File: config.mk
export PLATFORM = ihp-sg13g2
export DESIGN_NAME = seq_pattern_tx
export DESIGN_NICKNAME = d
export VERILOG_FILES = /design/src/rtl/seq_pattern_tx.sv
export SDC_FILE = /design/constraint.sdc
export NUM_CORES = 1
export LEC_CHECK = 0
export BUFFER_PORTS_ARGS = -buffer_cell sg13g2_buf_2
export CAP_MARGIN = 40
export CELL_PAD_IN_SITES_DETAIL_PLACEMENT = 2
export CELL_PAD_IN_SITES_GLOBAL_PLACEMENT = 2
export CORE_MARGIN = 24
export CORE_UTILIZATION = 33
export DETAILED_ROUTE_END_ITERATION = 6
export GPL_TIMING_DRIVEN = 1
export PLACE_DENSITY_LB_ADDON = 0.1
export SETUP_SLACK_MARGIN = 0.5
export SYNTH_ARGS = -nofsm -noshare
export SYNTH_HDL_FRONTEND = slang
export SYNTH_SLANG_ARGS = --single-unit
File: constraint.sdc
create_clock -name clk -period 0.8 [get_ports clk]
set_input_delay 0.12 -clock clk [delete_from_list [all_inputs] [get_ports clk]]
set_output_delay 0.12 -clock clk [all_outputs]
set_load 0.01 [all_outputs]
File: src/rtl/seq_pattern_tx.sv
// Serial pattern source: shifts a captured PAT_W-bit pattern out MSB-first,
// repeating it a latched number of times (0 = until abort) with optional idle gaps.
module seq_pattern_tx #(
   parameter int unsigned PAT_W    = 4,
   parameter int unsigned CNT_W    = 4,
   parameter int unsigned GAP_CYC  = 0,
   parameter logic        IDLE_BIT = 1'b1
) (
   input  logic             clk,
   input  logic             reset,
   input  logic             start,
   input  logic [PAT_W-1:0] pattern,
   input  logic [CNT_W-1:0] repeat_cnt,
   input  logic             abort,
   output logic             x_out,
   output logic             valid,
   output logic             busy,
   output logic             done,
   output logic             aborted,
   output logic [1:0]       state_dbg
);

   typedef enum logic [1:0] {
      S_IDLE = 2'd0,
      S_SEND = 2'd1,
      S_GAP  = 2'd2,
      S_FIN  = 2'd3
   } state_t;

   localparam int unsigned    IW       = $clog2(PAT_W);
   localparam int unsigned    GW       = (GAP_CYC > 1) ? $clog2(GAP_CYC) : 1;
   localparam logic [IW-1:0]  IDX_LAST = IW'(PAT_W - 1);
   localparam logic [GW-1:0]  GAP_LAST = GW'((GAP_CYC > 0) ? GAP_CYC - 1 : 0);

   state_t           state_q;
   logic [PAT_W-1:0] shreg_q;
   logic [IW-1:0]    idx_q;
   logic [CNT_W-1:0] rep_q;
   logic             cont_q;
   logic [GW-1:0]    gap_q;

   assign state_dbg = state_q;

   // The shift register rotates once per sent bit, so x_out always takes the
   // bit just below the MSB; after PAT_W rotations it holds the original pattern
   // again, which makes back-to-back repetitions and gap exits seamless.
   always_ff @(posedge clk or posedge reset) begin
      if (reset) begin
         state_q <= S_IDLE;
         shreg_q <= '0;
         idx_q   <= '0;
         rep_q   <= '0;
         cont_q  <= 1'b0;
         gap_q   <= '0;
         x_out   <= IDLE_BIT;
         valid   <= 1'b0;
         busy    <= 1'b0;
         done    <= 1'b0;
         aborted <= 1'b0;
      end else begin
         done <= 1'b0;
         case (state_q)
            S_IDLE: begin
               x_out <= IDLE_BIT;
               valid <= 1'b0;
               busy  <= 1'b0;
               if (start) begin
                  state_q <= S_SEND;
                  shreg_q <= pattern;
                  rep_q   <= repeat_cnt;
                  cont_q  <= (repeat_cnt == '0);
                  idx_q   <= '0;
                  aborted <= 1'b0;
                  x_out   <= pattern[PAT_W-1];
                  valid   <= 1'b1;
                  busy    <= 1'b1;
               end
            end
            S_SEND: begin
               if (abort) begin
                  state_q <= S_FIN;
                  x_out   <= IDLE_BIT;
                  valid   <= 1'b0;
                  busy    <= 1'b0;
                  done    <= 1'b1;
                  aborted <= 1'b1;
               end else begin
                  shreg_q <= {shreg_q[PAT_W-2:0], shreg_q[PAT_W-1]};
                  if (idx_q == IDX_LAST) begin
                     idx_q <= '0;
                     if (!cont_q) rep_q <= rep_q - CNT_W'(1);
                     if (!cont_q && (rep_q == CNT_W'(1))) begin
                        state_q <= S_FIN;
                        x_out   <= IDLE_BIT;
                        valid   <= 1'b0;
                        busy    <= 1'b0;
                        done    <= 1'b1;
                     end else if (GAP_CYC > 0) begin
                        state_q <= S_GAP;
                        gap_q   <= '0;
                        x_out   <= IDLE_BIT;
                        valid   <= 1'b0;
                     end else begin
                        x_out <= shreg_q[PAT_W-2];
                     end
                  end else begin
                     idx_q <= idx_q + IW'(1);
                     x_out <= shreg_q[PAT_W-2];
                  end
               end
            end
            S_GAP: begin
               if (abort) begin
                  state_q <= S_FIN;
                  x_out   <= IDLE_BIT;
                  valid   <= 1'b0;
                  busy    <= 1'b0;
                  done    <= 1'b1;
                  aborted <= 1'b1;
               end else if (gap_q == GAP_LAST) begin
                  state_q <= S_SEND;
                  idx_q   <= '0;
                  x_out   <= shreg_q[PAT_W-1];
                  valid   <= 1'b1;
               end else begin
                  gap_q <= gap_q + GW'(1);
               end
            end
            S_FIN: begin
               state_q <= S_IDLE;
               x_out   <= IDLE_BIT;
               valid   <= 1'b0;
               busy    <= 1'b0;
            end
            default: state_q <= S_IDLE;
         endcase
      end
   end

endmodule
## Yosys cells after proc, flatten, opt, wreduce, memory -nomap -nowiden

Index checks and enable logic that the tools add are counted.

- $add $sub $neg: 3
- Eq/ne operators: 16
- Mux-type cells: 46
- Bitwise operators: 1
- Reduce and logical (&&, ||, !) cells: 17

Operators with widths:

| cell | count |
|---|---|
| 2-to-1 mux 4 bit | 6 |
| 2-to-1 mux 2 bit | 11 |
| 2-to-1 mux 1 bit | 20 |
| one-hot mux 4 bit (2 select lines) | 2 |
| inequality test 2 bit, second input constant | 7 |
| one-hot mux 1 bit (4 select lines) | 3 |
| AND reduction 3 bit | 4 |
| AND reduction 5 bit | 2 |
| inequality test 3 bit, second input constant | 3 |
| one-hot mux 2 bit (4 select lines) | 1 |
| == test 2 bit, second input constant | 3 |
| one-hot mux 2 bit (3 select lines) | 1 |
| == test 4 x 1 -> 1 bit, second input constant | 1 |
| zero test 4 bit | 1 |
| one-hot mux 1 bit (2 select lines) | 2 |
| AND reduction 2 bit | 2 |
| AND reduction 4 bit | 1 |
| nonzero test 2 bit | 2 |
| subtractor 4 x 1 -> 4 bit, second input constant | 1 |
| nonzero test 3 bit | 1 |
| adder 2 x 1 -> 2 bit, second input constant | 1 |
| == test 2 x 1 -> 1 bit, second input constant | 1 |
| zero test 2 bit | 1 |
| inequality test 2 x 1 -> 1 bit, second input constant | 1 |
| other kinds (5) | 5 |

- Register bits after elaboration: 19
- Input bits: 12
- Output and inout bits: 7
- Word-level logic and storage cells: 94

## Depth between registers and ports, before layout

Gate-level depths: netlist of run 1.

- Depth in word-level cells: 6
- Gate-level depth with buffers: 6
- Gate-level depth less buffers: 4

## Worst setup path before layout of run 1

Ideal clock, no wire load.

- Path type: reg-to-reg
- Start point: register state_q[0], in the netlist state_dbg[0]
- End point: register shreg_q[0]
- Setup time: 0.122 ns
- Data arrival time: 0.747 ns
- Data required time: 0.678 ns
- Slack: -0.069 ns
- Stages on the path, launching flop included: 6
- Buffers on the path: 2
- Cells stage by stage: dfrbpq_1 > buf_8 > nand2b_1 > a21oi_2 > buf_8 > mux2_1

- Longest elaborated chain between the ends: 3
- Elaborated cells on any way between the ends: 7

RTL lines:

| what | RTL line | text |
|---|---|---|
| from (decl) | 35 | `state_t state_q;` |
| from (signal assigned) | 49 | `state_q <= S_IDLE;` |
| from (signal assigned) | 68 | `state_q <= S_SEND;` |
| from (signal assigned) | 81 | `state_q <= S_FIN;` |
| == test 2 x 1 -> 1 bit / zero test 2 bit (equally long branches) | 62 | `case (state_q)` |
| inequality test 2 bit (no source line) / nonzero test 2 bit (equally long branches) | - |  |
| AND reduction 3 bit (no source line) | - |  |
| to (signal assigned) | 69 | `shreg_q <= pattern;` |
| to (signal assigned) | 88 | `shreg_q <= {shreg_q[PAT_W-2:0], shreg_q[PAT_W-1]};` |
| to (decl) | 36 | `logic [PAT_W-1:0] shreg_q;` |

Several ways; a longest one is shown, not always the timed one.
A chain may end at the register's enable or synchronous reset.

## Worst setup path in the final report of run 1

- Start point: register cont_q
- End point: register rep_q[1]

- Longest elaborated chain between the ends: 2

RTL lines:

| what | RTL line | text |
|---|---|---|
| from (decl) | 39 | `logic cont_q;` |
| from (signal assigned) | 71 | `cont_q <= (repeat_cnt == '0);` |
| inequality test 2 bit (no source line) | - |  |
| AND reduction 5 bit (no source line) | - |  |
| to (signal assigned) | 70 | `rep_q <= repeat_cnt;` |
| to (signal assigned) | 91 | `if (!cont_q) rep_q <= rep_q - CNT_W'(1);` |
| to (decl) | 38 | `logic [CNT_W-1:0] rep_q;` |

No other way between the ends.

==> out/results.md, run 1 <==
| Item | Reported | Unit |
| --- | --- | --- |
| Largest driver fanout on the critical path | 7 | - |
| Total vias in the final route | 992 | - |
| Endpoint of the worst register-to-register path | rep_q[1] | - |
| Average detailed-routed wire length per instance | 28.4 | um |
| Wire length of the first global-routing pass | 7.41 | mm |
| Sum of Metal4 wire segment lengths after detailed routing | 36 | um |
| Post-layout min period | 0.885 | ns |
| Gr busiest metal | Metal2 | - |
| Pins over their fanout limit | 0 | - |
| Num Clock Sinks | 18 | - |
| Die W | 123 | um |
| CTS root buffer | buf_4 | - |
| Boundary pin count | 19 | - |
| VDD IR max | 13.7 | mV |
| Initial core utilization | 34.7 | % |
| Final hold violation count | 0 | - |
| Layout-stage area growth over the synthesis result | 44.3 | % |
| Inserted Clock Buffers | 5 | - |
| Slew at the pin closest to its max-slew limit | 0.249 | ns |
| Post-placement setup slack | -0.0956 | ns |
| Std-Cell Rows | 19 | - |
| Run status | finished, violations left | - |
| Ratio of final minimum period to clock period | 111 | % |
| Yosys warns | 1 | - |
| Die ar. | 15200 | um2 |
| Clock tree from TritonCTS | built | - |
| Final worst slack | -0.0853 | ns |
| R2r startpoint | cont_q | - |
| Relative slew margins | 90.1 | % |
| Mapped Area | 1880 | um2 |
| CP endpoint kind | flip-flop | - |
| Final antenna diode count | 0 | - |
| Worst Setup Path Type | flip-flop to flip-flop | - |
| Worst hold margin | 0.152 | ns |
| Total cell area at the placement stage | 2250 | um2 |
| Worst-Skew Late Latency | 0.19 | ns |
| Die height | 123 | um |
| Port bufs | 18 | - |
| Yosys top cell area share | 47.0 | % |
| Setup crit start | cont_q | - |
| DRT antenna net count | 0 | - |
| Metal3 layer wire length in the routed design | 1.97 | mm |
| Post-Route Skew | 0.00300 | ns |
| Most frequent cells in the layout | 27 x buf_1, 17 x buf_8, 15 x buf_2, 12 x dfrbpq_1, 10 x o21ai_1 | - |
| Commonest non-fill, non-tap cell in the layout | buf_1 | - |
| Leak | 189 | nW |
| Post-route DRC violation count | 0 | - |
| Violations in the final reports | negative setup slack | - |
| Detailed-route wire length | 4.86 | mm |
| Unique masters post-synth | 25 | - |
| Starting DRC count in detailed routing | 54 | - |
| Worst hold path type | input port to asynchronous set/reset pin | - |
| Startpoint type of the worst setup path | flip-flop | - |
| Critical Path AT | 0.95 | ns |
| Power density cells | 1740 | nW/um2 |
| Tapcell Cnt | 0 | - |
| Metal3 routing resource usage after global routing | 6.61 | % |
| FF+latch count, synth | 18 | - |
| Number of max-capacitance violations reported | 0 | - |
| Core region area | 5410 | um2 |
| Quantity of hold-fixing buffers added after cts | 0 | - |
| Clk pin slew, worst setup/hold paths | 0.04 | ns |
| Count of placed standard cells in the final layout, fillers left out | 171 | - |
| Setup slack of the most critical reg-to-reg path | -0.09 | ns |
| Total track usage | 4.28 | % |
| Gate count of the mapped netlist | 108 | - |
| Pins over their slew limit | 0 | - |
| Metal4 track demand over resource in global routing | 0 | % |
| Antenna violations before repair | 0 | - |
| Required time of the worst setup path | 0.86 | ns |
| Maximum achievable frequency | 1.13 | GHz |
| Final setup fails | 15 | - |
| Unrepaired setup endpoints after global routing | yes | - |
| GRT overflow | 0 | - |
| Metal2 routed wirelength after detailed routing | 2.86 | mm |
| CTS H-tree depth | 2 | - |
| Proportion of synthesized chip area in sequential cells | 47.0 | % |
| DR pass1 iterations | 4 | - |
| Fin nets | 182 | - |
| Maximum clock path buffer count | 2 | - |
| Net count after synthesis | 120 | - |
| Number of placed instances, taps included | 151 | - |
| Largest net degree at the start of global routing | 9 | - |
| Proportion of layout cells with a drive suffix above 1 | 38.0 | % |
| Gp weighted congestion | 0.477 | - |
| Metal2 layer usage reported by global route | 11.0 | % |
| Via density per instance | 5.80 | - |
| Cells on worst reg2reg path | 5 | - |
| Cell accounting for the most synthesized area | dfrbpq_1 | - |
| Syn avg cell area | 17.4 | um2 |
| Detailed placer's ending HPWL | 3.56 | mm |
| Area contributors post-synth | dfrbpq_1 47%, mux2_1 7.7%, o21ai_1 4.8% | - |
| Sum of internal, switching and leakage power | 4.71 | mW |
| Via count of the first global-routing pass | 1109 | - |
| Final Cell Area | 2710 | um2 |
-- power by group --
group / switching (mW) / internal, mW
logic: 0.924 / 1.33
registers: 0.193 / 1.79
clock network: 0.228 / 0.251
-- cells in the mapped netlist --
master	instances
nand3b_1	2
nand2_1	9
inv_1	6
a21oi_2	2
or4_2	1
nor3_1	5
nand2b_1	7
nand3_1	1
nor2b_1	4
nor4_1	2
mux2_1	8
or2_1	2
mux2_2	1
a22oi_1	4
dfrbpq_1	18
buf_8	3
o21ai_1	10
or4_1	2
buf_4	3
and2_1	1
a21oi_1	5
nor2_1	5
nor4_2	1
a21o_1	5
nor2b_2	1
-- logic make-up (layout without fill, tap and decap cells) --
group,after synthesis,after routing,share of synthesized area (%)
flops,18,18,47.0
compound gates,26,26,14.5
mux,9,9,8.80
buf+inv,12,75,7.83
simple gates,43,43,21.9
-- area by class of cell --
cell class	instances	area (um2)
fillers	343	2710
clock inverters	2	10.9
inverters	6	47.2
clock buffers	6	79.8
flip-flops and latches	18	893
multi-input cells	78	907
repair buffers	61	769
-- timing repair --
action / CTS / global route
pin swaps: 6 / 11
endpoints found under the setup margin: 41 / 25
setup buffers: 9 / 3
gates resized for setup: 28 / 5
cloned: 0 / 0
-- registers in the layout, summed over array words and instances, names as in the netlist --
signal / flops
state_dbg: 2
rep_q: 4
shreg_q: 4
cont_q: 1
aborted: 1
x_out: 1
valid: 1
busy: 1
idx_q: 2
done: 1
-- through the flow --
stage / setup TNS [ns] / util (%)
final: -0.750 / 50.0
after global routing: -1.73 / 50.0
after CTS: -0.774 / 48.8
after detailed placement: -0.638 / 41.6
after global placement: -0.362 / 41.6
after floorplan: -0.123 / -
-- worst max path at each step --
stage,cells after the start,end,slack [ns]
2_1_floorplan,5,shreg_q[0],-0.02
3_3_place_gp,5,idx_q[1],-0.06
3_5_place_dp,5,idx_q[0],-0.1
4_1_cts,5,rep_q[1],-0.07
5_1_grt,5,rep_q[2],-0.15
6_report,5,rep_q[1],-0.09
-- worst max-delay path, cell delays in order, from the launching register on --
cell,delay [ns]
dfrbpq_1,0.18
nand3b_1,0.11
buf_4,0.11
or4_2,0.21
o21ai_1,0.06
a22oi_1,0.10
-- layer usage --
| metal | vias to the layer above | share of wire [%] |
|---|---|---|
| Metal2 | 471 | 59 |
| Metal1 | 517 | - |
| Metal5 | - | 0 |
| Metal4 | 0 | 0.74 |
| Metal3 | 4 | 40 |
Note: power is estimated with default switching activity, not from simulation.
==> run 2: changes to the inputs <==
CORE_UTILIZATION = 30   (was 33)
==> run 2 against run 1 <==
  * The run still ends with negative setup slack unresolved
  * Via count is 2.4% lower
  * Flip-flop and latch count did not move
  * Critical path depth unchanged
  * Hold slack worse by 0.0050 ns
  * Final area shrank 1.8%
  * Maximum frequency is essentially flat
  * Utilization shrank 5.4 points
  * Clock-buffer cell count unchanged
  * Sequential share of layout area up 0.74 points
  * Global-route usage shrank 0.082 points
  * Largest cell class unchanged
==> out/results.md, run 2 (synthesis results as in run 1) <==
| Item | Reported | Unit |
| --- | --- | --- |
| Run status | finished, violations left | - |
| Violations in the final reports | negative setup slack | - |
| R2r startpoint | state_dbg[1] | - |
| Total vias in the final route | 968 | - |
| Detailed-route wire length | 4.55 | mm |
| Clock power frac | 10.8 | % |
| Commonest non-fill, non-tap cell in the layout | buf_1 | - |
| Metal3 layer wire length in the routed design | 1.86 | mm |
| Tapcell Cnt | 0 | - |
| Largest net degree at the start of global routing | 9 | - |
| Gate power share | 45.4 | % |
| Pins over their slew limit | 0 | - |
| Die W | 127 | um |
| Startpoint type of the worst setup path | flip-flop | - |
| Final worst slack | -0.0854 | ns |
| Total track usage | 4.20 | % |
| Setup crit start | state_dbg[1] | - |
| Post-Route Skew | 0.00651 | ns |
| Via density per instance | 5.60 | - |
| DR pass1 iterations | 4 | - |
| Proportion of layout cells with a drive suffix above 1 | 37.0 | % |
| Unrepaired setup endpoints after global routing | yes | - |
| CTS H-tree depth | 2 | - |
| Average detailed-routed wire length per instance | 26.3 | um |
| Std-Cell Rows | 20 | - |
| Ratio of final minimum period to clock period | 111 | % |
| VDD IR max | 7.85 | mV |
| Final Cell Area | 2660 | um2 |
| Detailed placer's ending HPWL | 3.29 | mm |
| Initial core utilization | 31.5 | % |
| Maximum achievable frequency | 1.13 | GHz |
| Power density cells | 1720 | nW/um2 |
| Most frequent cells in the layout | 32 x buf_1, 17 x buf_2, 13 x buf_8, 10 x o21ai_1, 10 x dfrbpq_1 | - |
| GRT overflow | 0 | - |
| Clk pin slew, worst setup/hold paths | 0.05 | ns |
| Worst-Skew Late Latency | 0.20 | ns |
| Post-placement setup slack | -0.0859 | ns |
| Switch Pwr | 1.29 | mW |
| Pins over their fanout limit | 0 | - |
| Wire length of the first global-routing pass | 7.32 | mm |
| Boundary pin count | 19 | - |
| Metal2 routed wirelength after detailed routing | 2.67 | mm |
| Sum of Metal4 wire segment lengths after detailed routing | 23 | um |
| Via count of the first global-routing pass | 1080 | - |
| Gp weighted congestion | 0.495 | - |
| Number of max-capacitance violations reported | 0 | - |
| Sw frac | 28.4 | % |
| Part of the total power dissipated in sequential elements | 43.8 | % |
| Fill cell instance count of the final layout | 399 | - |
| Fin nets | 184 | - |
| Num Clock Sinks | 18 | - |
| Endpoint of the worst register-to-register path | shreg_q[3] | - |
| Area occupied by registers | 896 | um2 |
| Worst Setup Path Type | flip-flop to flip-flop | - |
| Layout-stage area growth over the synthesis result | 41.7 | % |
| Post-route DRC violation count | 0 | - |
| Cell-internal power | 3.27 | mW |
| Die height | 127 | um |
| Setup slack of the most critical reg-to-reg path | -0.09 | ns |
| Total cell area at the placement stage | 2220 | um2 |
| Antenna violations before repair | 0 | - |
| Slew at the pin closest to its max-slew limit | 0.163 | ns |
| DRT antenna net count | 0 | - |
| Quantity of hold-fixing buffers added after cts | 0 | - |
| CTS root buffer | buf_4 | - |
| Combined area of the multi-input logic cells | 909 | um2 |
| Starting DRC count in detailed routing | 71 | - |
| CP endpoint kind | flip-flop | - |
| Largest driver fanout on the critical path | 6 | - |
| Maximum clock path buffer count | 2 | - |
| Clock tree from TritonCTS | built | - |
| Final antenna diode count | 0 | - |
| Inserted Clock Buffers | 5 | - |
| Required time of the worst setup path | 0.88 | ns |
| Biggest registers after layout | rep_q: 4 flops, shreg_q: 4 flops | - |
| Leak | 220 | nW |
| Setup Total Neg Slack | -0.794 | ns |
| Final hold violation count | 0 | - |
| Final setup fails | 15 | - |
| Worst hold path type | input port to asynchronous set/reset pin | - |
| Die ar. | 16100 | um2 |
| Post-layout min period | 0.885 | ns |
| Port bufs | 18 | - |
| Cells on worst reg2reg path | 5 | - |
| Core region area | 5950 | um2 |
| Relative slew margins | 93.5 | % |
| Critical Path AT | 0.96 | ns |
| Final core occ | 44.7 | % |
==> run 2: changes by cell type in the layout (fill, tap and decap cells not counted) <==
cell,previous run,this run
nor3_1,3,2
buf_8,17,13
nor2b_2,3,2
a21oi_2,4,3
nor2b_1,2,3
a21oi_1,3,4
buf_2,15,17
dfrbpq_1,12,10
buf_1,27,32
buf_4,8,7
dfrbpq_2,6,8
nor2_1,4,3
nor3_2,2,3
nor2_2,1,2
==> run 2: cell type report <==
| cell class | instances | area share [%] |
|---|---|---|
| inverters | 6 | 1.77 |
| multi-input cells | 78 | 34.2 |
| clock buffers | 6 | 3.00 |
| clock inverters | 2 | 0.410 |
| repair buffers | 63 | 26.9 |
| flip-flops and latches | 18 | 33.7 |
==> run 2: per-layer routing <==
layer	global-route usage (%)	vias to the layer above	share of wire [%]
Metal1	-	524	-
Metal4	0	0	0.51
Metal3	6.23	5	41
Metal2	11.2	439	59
Metal5	0	-	0
==> run 2: metrics by stage <==
stage	power [mW]	hold slack (ns)	std cells
2_1_floorplan	2.96	0.238	108
3_3_place_gp	3.48	0.288	151
6_report	4.56	0.147	173
4_1_cts	4.44	0.143	171
3_5_place_dp	3.54	0.288	151
5_1_grt	4.87	0.139	173
==> run 2: repair_timing <==
item,in CTS,in global routing
setup buffers,12,2
pin swaps,7,6
setup endpoints to repair,40,29
resized for setup,19,12
endpoints found under the hold margin,0,0
==> run 2: worst max path at each step <==
stage,endpoint,slack (ns)
after floorplan,shreg_q[0],-0.02
after CTS,rep_q[1],-0.07
after detailed placement,idx_q[0],-0.09
after global routing,rep_q[1],-0.14
final,shreg_q[3],-0.09
after global placement,idx_q[0],-0.08
==> run 2: power groups by stage <==
stage / Sequential, mW / Combinational (mW) / Clock [mW]
2_1_floorplan: 1.98 / 0.978 / 0
3_3_place_gp: 1.98 / 1.50 / 0
3_5_place_dp: 2.00 / 1.54 / 0
4_1_cts: 1.99 / 1.95 / 0.507
5_1_grt: 2.05 / 2.27 / 0.546
6_report: 2.00 / 2.07 / 0.491
==> run 2: critical path, stage by stage (launching register included) <==
cell	delay, ns
dfrbpq_2	0.22
nand2b_1	0.09
buf_4	0.11
buf_8	0.08
mux2_1	0.16
mux2_1	0.11
==> run 3: changes to the inputs <==
--- a/config.mk
+++ b/config.mk
@@ -11,5 +11,5 @@
 export CELL_PAD_IN_SITES_GLOBAL_PLACEMENT = 2
 export CORE_MARGIN = 24
-export CORE_UTILIZATION = 30
+export CORE_UTILIZATION = 40
 export DETAILED_ROUTE_END_ITERATION = 6
 export GPL_TIMING_DRIVEN = 1
==> constraint.sdc (replaced) <==
create_clock -name clk -period 1.02 [get_ports clk]
set_input_delay 0.255 -clock clk [delete_from_list [all_inputs] [get_ports clk]]
set_output_delay 0.255 -clock clk [all_outputs]
set_load 0.01 [all_outputs]
==> run 3 against run 2 <==
  * The flow now finishes without violations
  * Largest cell class unchanged
  * Critical endpoint is now rep_q[1]
  * Flip-flop and latch count stayed put
  * First-iteration DRC count is 9.9% lower
  * Total power is 25% lower
  * Clock power is 42% lower
  * Hold slack better by 0.14 ns
  * Non-clock buffer count is 3 lower
  * Critical path type unchanged
  * Sequential share of layout area is 2.0 points higher
==> out/results.md, run 3 (synthesis results as in run 1) <==
| Item | Reported | Unit |
| --- | --- | --- |
| DR pass1 iterations | 4 | - |
| Final hold violation count | 0 | - |
| Maximum clock path buffer count | 2 | - |
| Via count of the first global-routing pass | 1039 | - |
| Wire length of the first global-routing pass | 7.19 | mm |
| Die ar. | 13600 | um2 |
| Metal2 routed wirelength after detailed routing | 2.99 | mm |
| Initial core utilization | 42.8 | % |
| Leak | 131 | nW |
| Tapcell Cnt | 0 | - |
| Sum of Metal4 wire segment lengths after detailed routing | 213 | um |
| Worst hold path type | input port to asynchronous set/reset pin | - |
| Biggest registers after layout | rep_q: 4 flops, shreg_q: 4 flops | - |
| Post-placement setup slack | 0.0394 | ns |
| Clk pin slew, worst setup/hold paths | 0.07 | ns |
| Relative slew margins | 92.5 | % |
| Power density cells | 1370 | nW/um2 |
| CTS H-tree depth | 2 | - |
| Final antenna diode count | 0 | - |
| Ratio of final minimum period to clock period | 93.8 | % |
| Inserted Clock Buffers | 5 | - |
| Most frequent cells in the layout | 30 x buf_1, 27 x buf_2, 13 x dfrbpq_1, 10 x o21ai_1 | - |
| Final core occ | 57.0 | % |
| Port bufs | 18 | - |
| Pins over their slew limit | 0 | - |
| Std-Cell Rows | 17 | - |
| Cells on worst reg2reg path | 5 | - |
| Largest net degree at the start of global routing | 9 | - |
| Quantity of hold-fixing buffers added after cts | 0 | - |
| Number of max-capacitance violations reported | 0 | - |
| Boundary pin count | 19 | - |
| Setup Total Neg Slack | 0 | ns |
| Post-route DRC violation count | 0 | - |
| Detailed placer's ending HPWL | 3.29 | mm |
| Unrepaired setup endpoints after global routing | yes | - |
| Worst Setup Path Type | flip-flop to flip-flop | - |
| Post-layout min period | 0.957 | ns |
| Pins over their fanout limit | 0 | - |
| Final worst slack | 0.0633 | ns |
| Total track usage | 4.78 | % |
| Via density per instance | 6.09 | - |
| Proportion of layout cells with a drive suffix above 1 | 33.5 | % |
| Slew at the pin closest to its max-slew limit | 0.188 | ns |
| Setup slack of the most critical reg-to-reg path | 0.06 | ns |
| Core region area | 4380 | um2 |
| Largest driver fanout on the critical path | 7 | - |
| Die height | 116 | um |
| Final setup fails | 0 | - |
| Metal3 layer wire length in the routed design | 2.19 | mm |
| Detailed-route wire length | 5.39 | mm |
| Die W | 116 | um |
| Starting DRC count in detailed routing | 64 | - |
| Gp weighted congestion | 0.478 | - |
| Fin nets | 181 | - |
| Worst-Skew Late Latency | 0.20 | ns |
| R2r startpoint | cont_q | - |
| Average detailed-routed wire length per instance | 31.7 | um |
| DRT antenna net count | 0 | - |
| Commonest non-fill, non-tap cell in the layout | buf_1 | - |
| Run status | completed | - |
| Antenna violations before repair | 0 | - |
| CTS root buffer | buf_2 | - |
| Clock tree from TritonCTS | built | - |
| Num Clock Sinks | 18 | - |
| Layout-stage area growth over the synthesis result | 33.0 | % |
| Critical Path AT | 1.03 | ns |
| Maximum achievable frequency | 1.05 | GHz |
| GRT overflow | 0 | - |
| VDD IR max | 7.26 | mV |
| Total vias in the final route | 1035 | - |
| Post-Route Skew | 0.0126 | ns |
| Required time of the worst setup path | 1.10 | ns |
| Endpoint of the worst register-to-register path | rep_q[1] | - |
| CP endpoint kind | flip-flop | - |
| Startpoint type of the worst setup path | flip-flop | - |
==> run 3: cell types whose count changed in the layout (fill, tap and decap cells not counted), moves of 2 or more <==
cell | before | now
buf_8 | 13 | 7
buf_2 | 17 | 27
buf_4 | 7 | 2
dfrbpq_1 | 10 | 13
dfrbpq_2 | 8 | 5
buf_1 | 32 | 30
==> run 3: how the worst max path moves through the flow <==
stage | startpoint | to | slack (ns) | cells past startpoint
after detailed placement | start | rep_q[2] | 0.04 | 6
after floorplan | state_dbg[0] | shreg_q[0] | 0.20 | 5
after global routing | idx_q[1] | rep_q[1] | 0.001 | 5
after CTS | cont_q | x_out | 0.14 | 5
after global placement | abort | rep_q[0] | 0.09 | 6
final | cont_q | rep_q[1] | 0.06 | 5
==> run 3: routing by layer <==
metal	share of wire [%]	vias to the layer above	global-route usage (%)
Metal1	-	513	-
Metal2	55	496	12.7
Metal5	0	-	0
Metal4	4.0	0	0
Metal3	41	26	7.10
==> run 3: power breakdown <==
group	internal, mW	total [mW]	switching (mW)
clock network	0.114	0.287	0.172
registers	1.40	1.57	0.176
logic	0.848	1.55	0.705
==> run 3: cell type report <==
class	count	area, um2
clock buffer	6	52.6
clock inverter	2	10.9
fill	272	1890
inverter	6	38.1
multi-input combinational	78	898
sequential	18	891
timing repair buffer	60	604
==> run 3: metrics by stage <==
step	power, mW	hold slack [ns]	cells	instance area [um2]
2_1_floorplan	2.31	0.272	108	1890
4_1_cts	3.18	0.270	155	2320
3_5_place_dp	2.64	0.303	135	2080
5_1_grt	3.62	0.269	170	2490
3_3_place_gp	2.59	0.288	135	2080
6_report	3.41	0.285	170	2490
==> run 3: worst max-delay path, stage by stage, from the launching register on <==
cell and delay (ns):
dfrbpq_1 0.19, nand3b_1 0.12, buf_4 0.12, or4_2 0.22
o21ai_1 0.08, a22oi_1 0.11
==> run 3: timing repair <==
item,CTS,global route
setup buffers,12,15
cloned,0,0
pin swaps,4,7
resized for setup,18,10
hold endpoints to repair,0,0
setup endpoints to repair,25,25
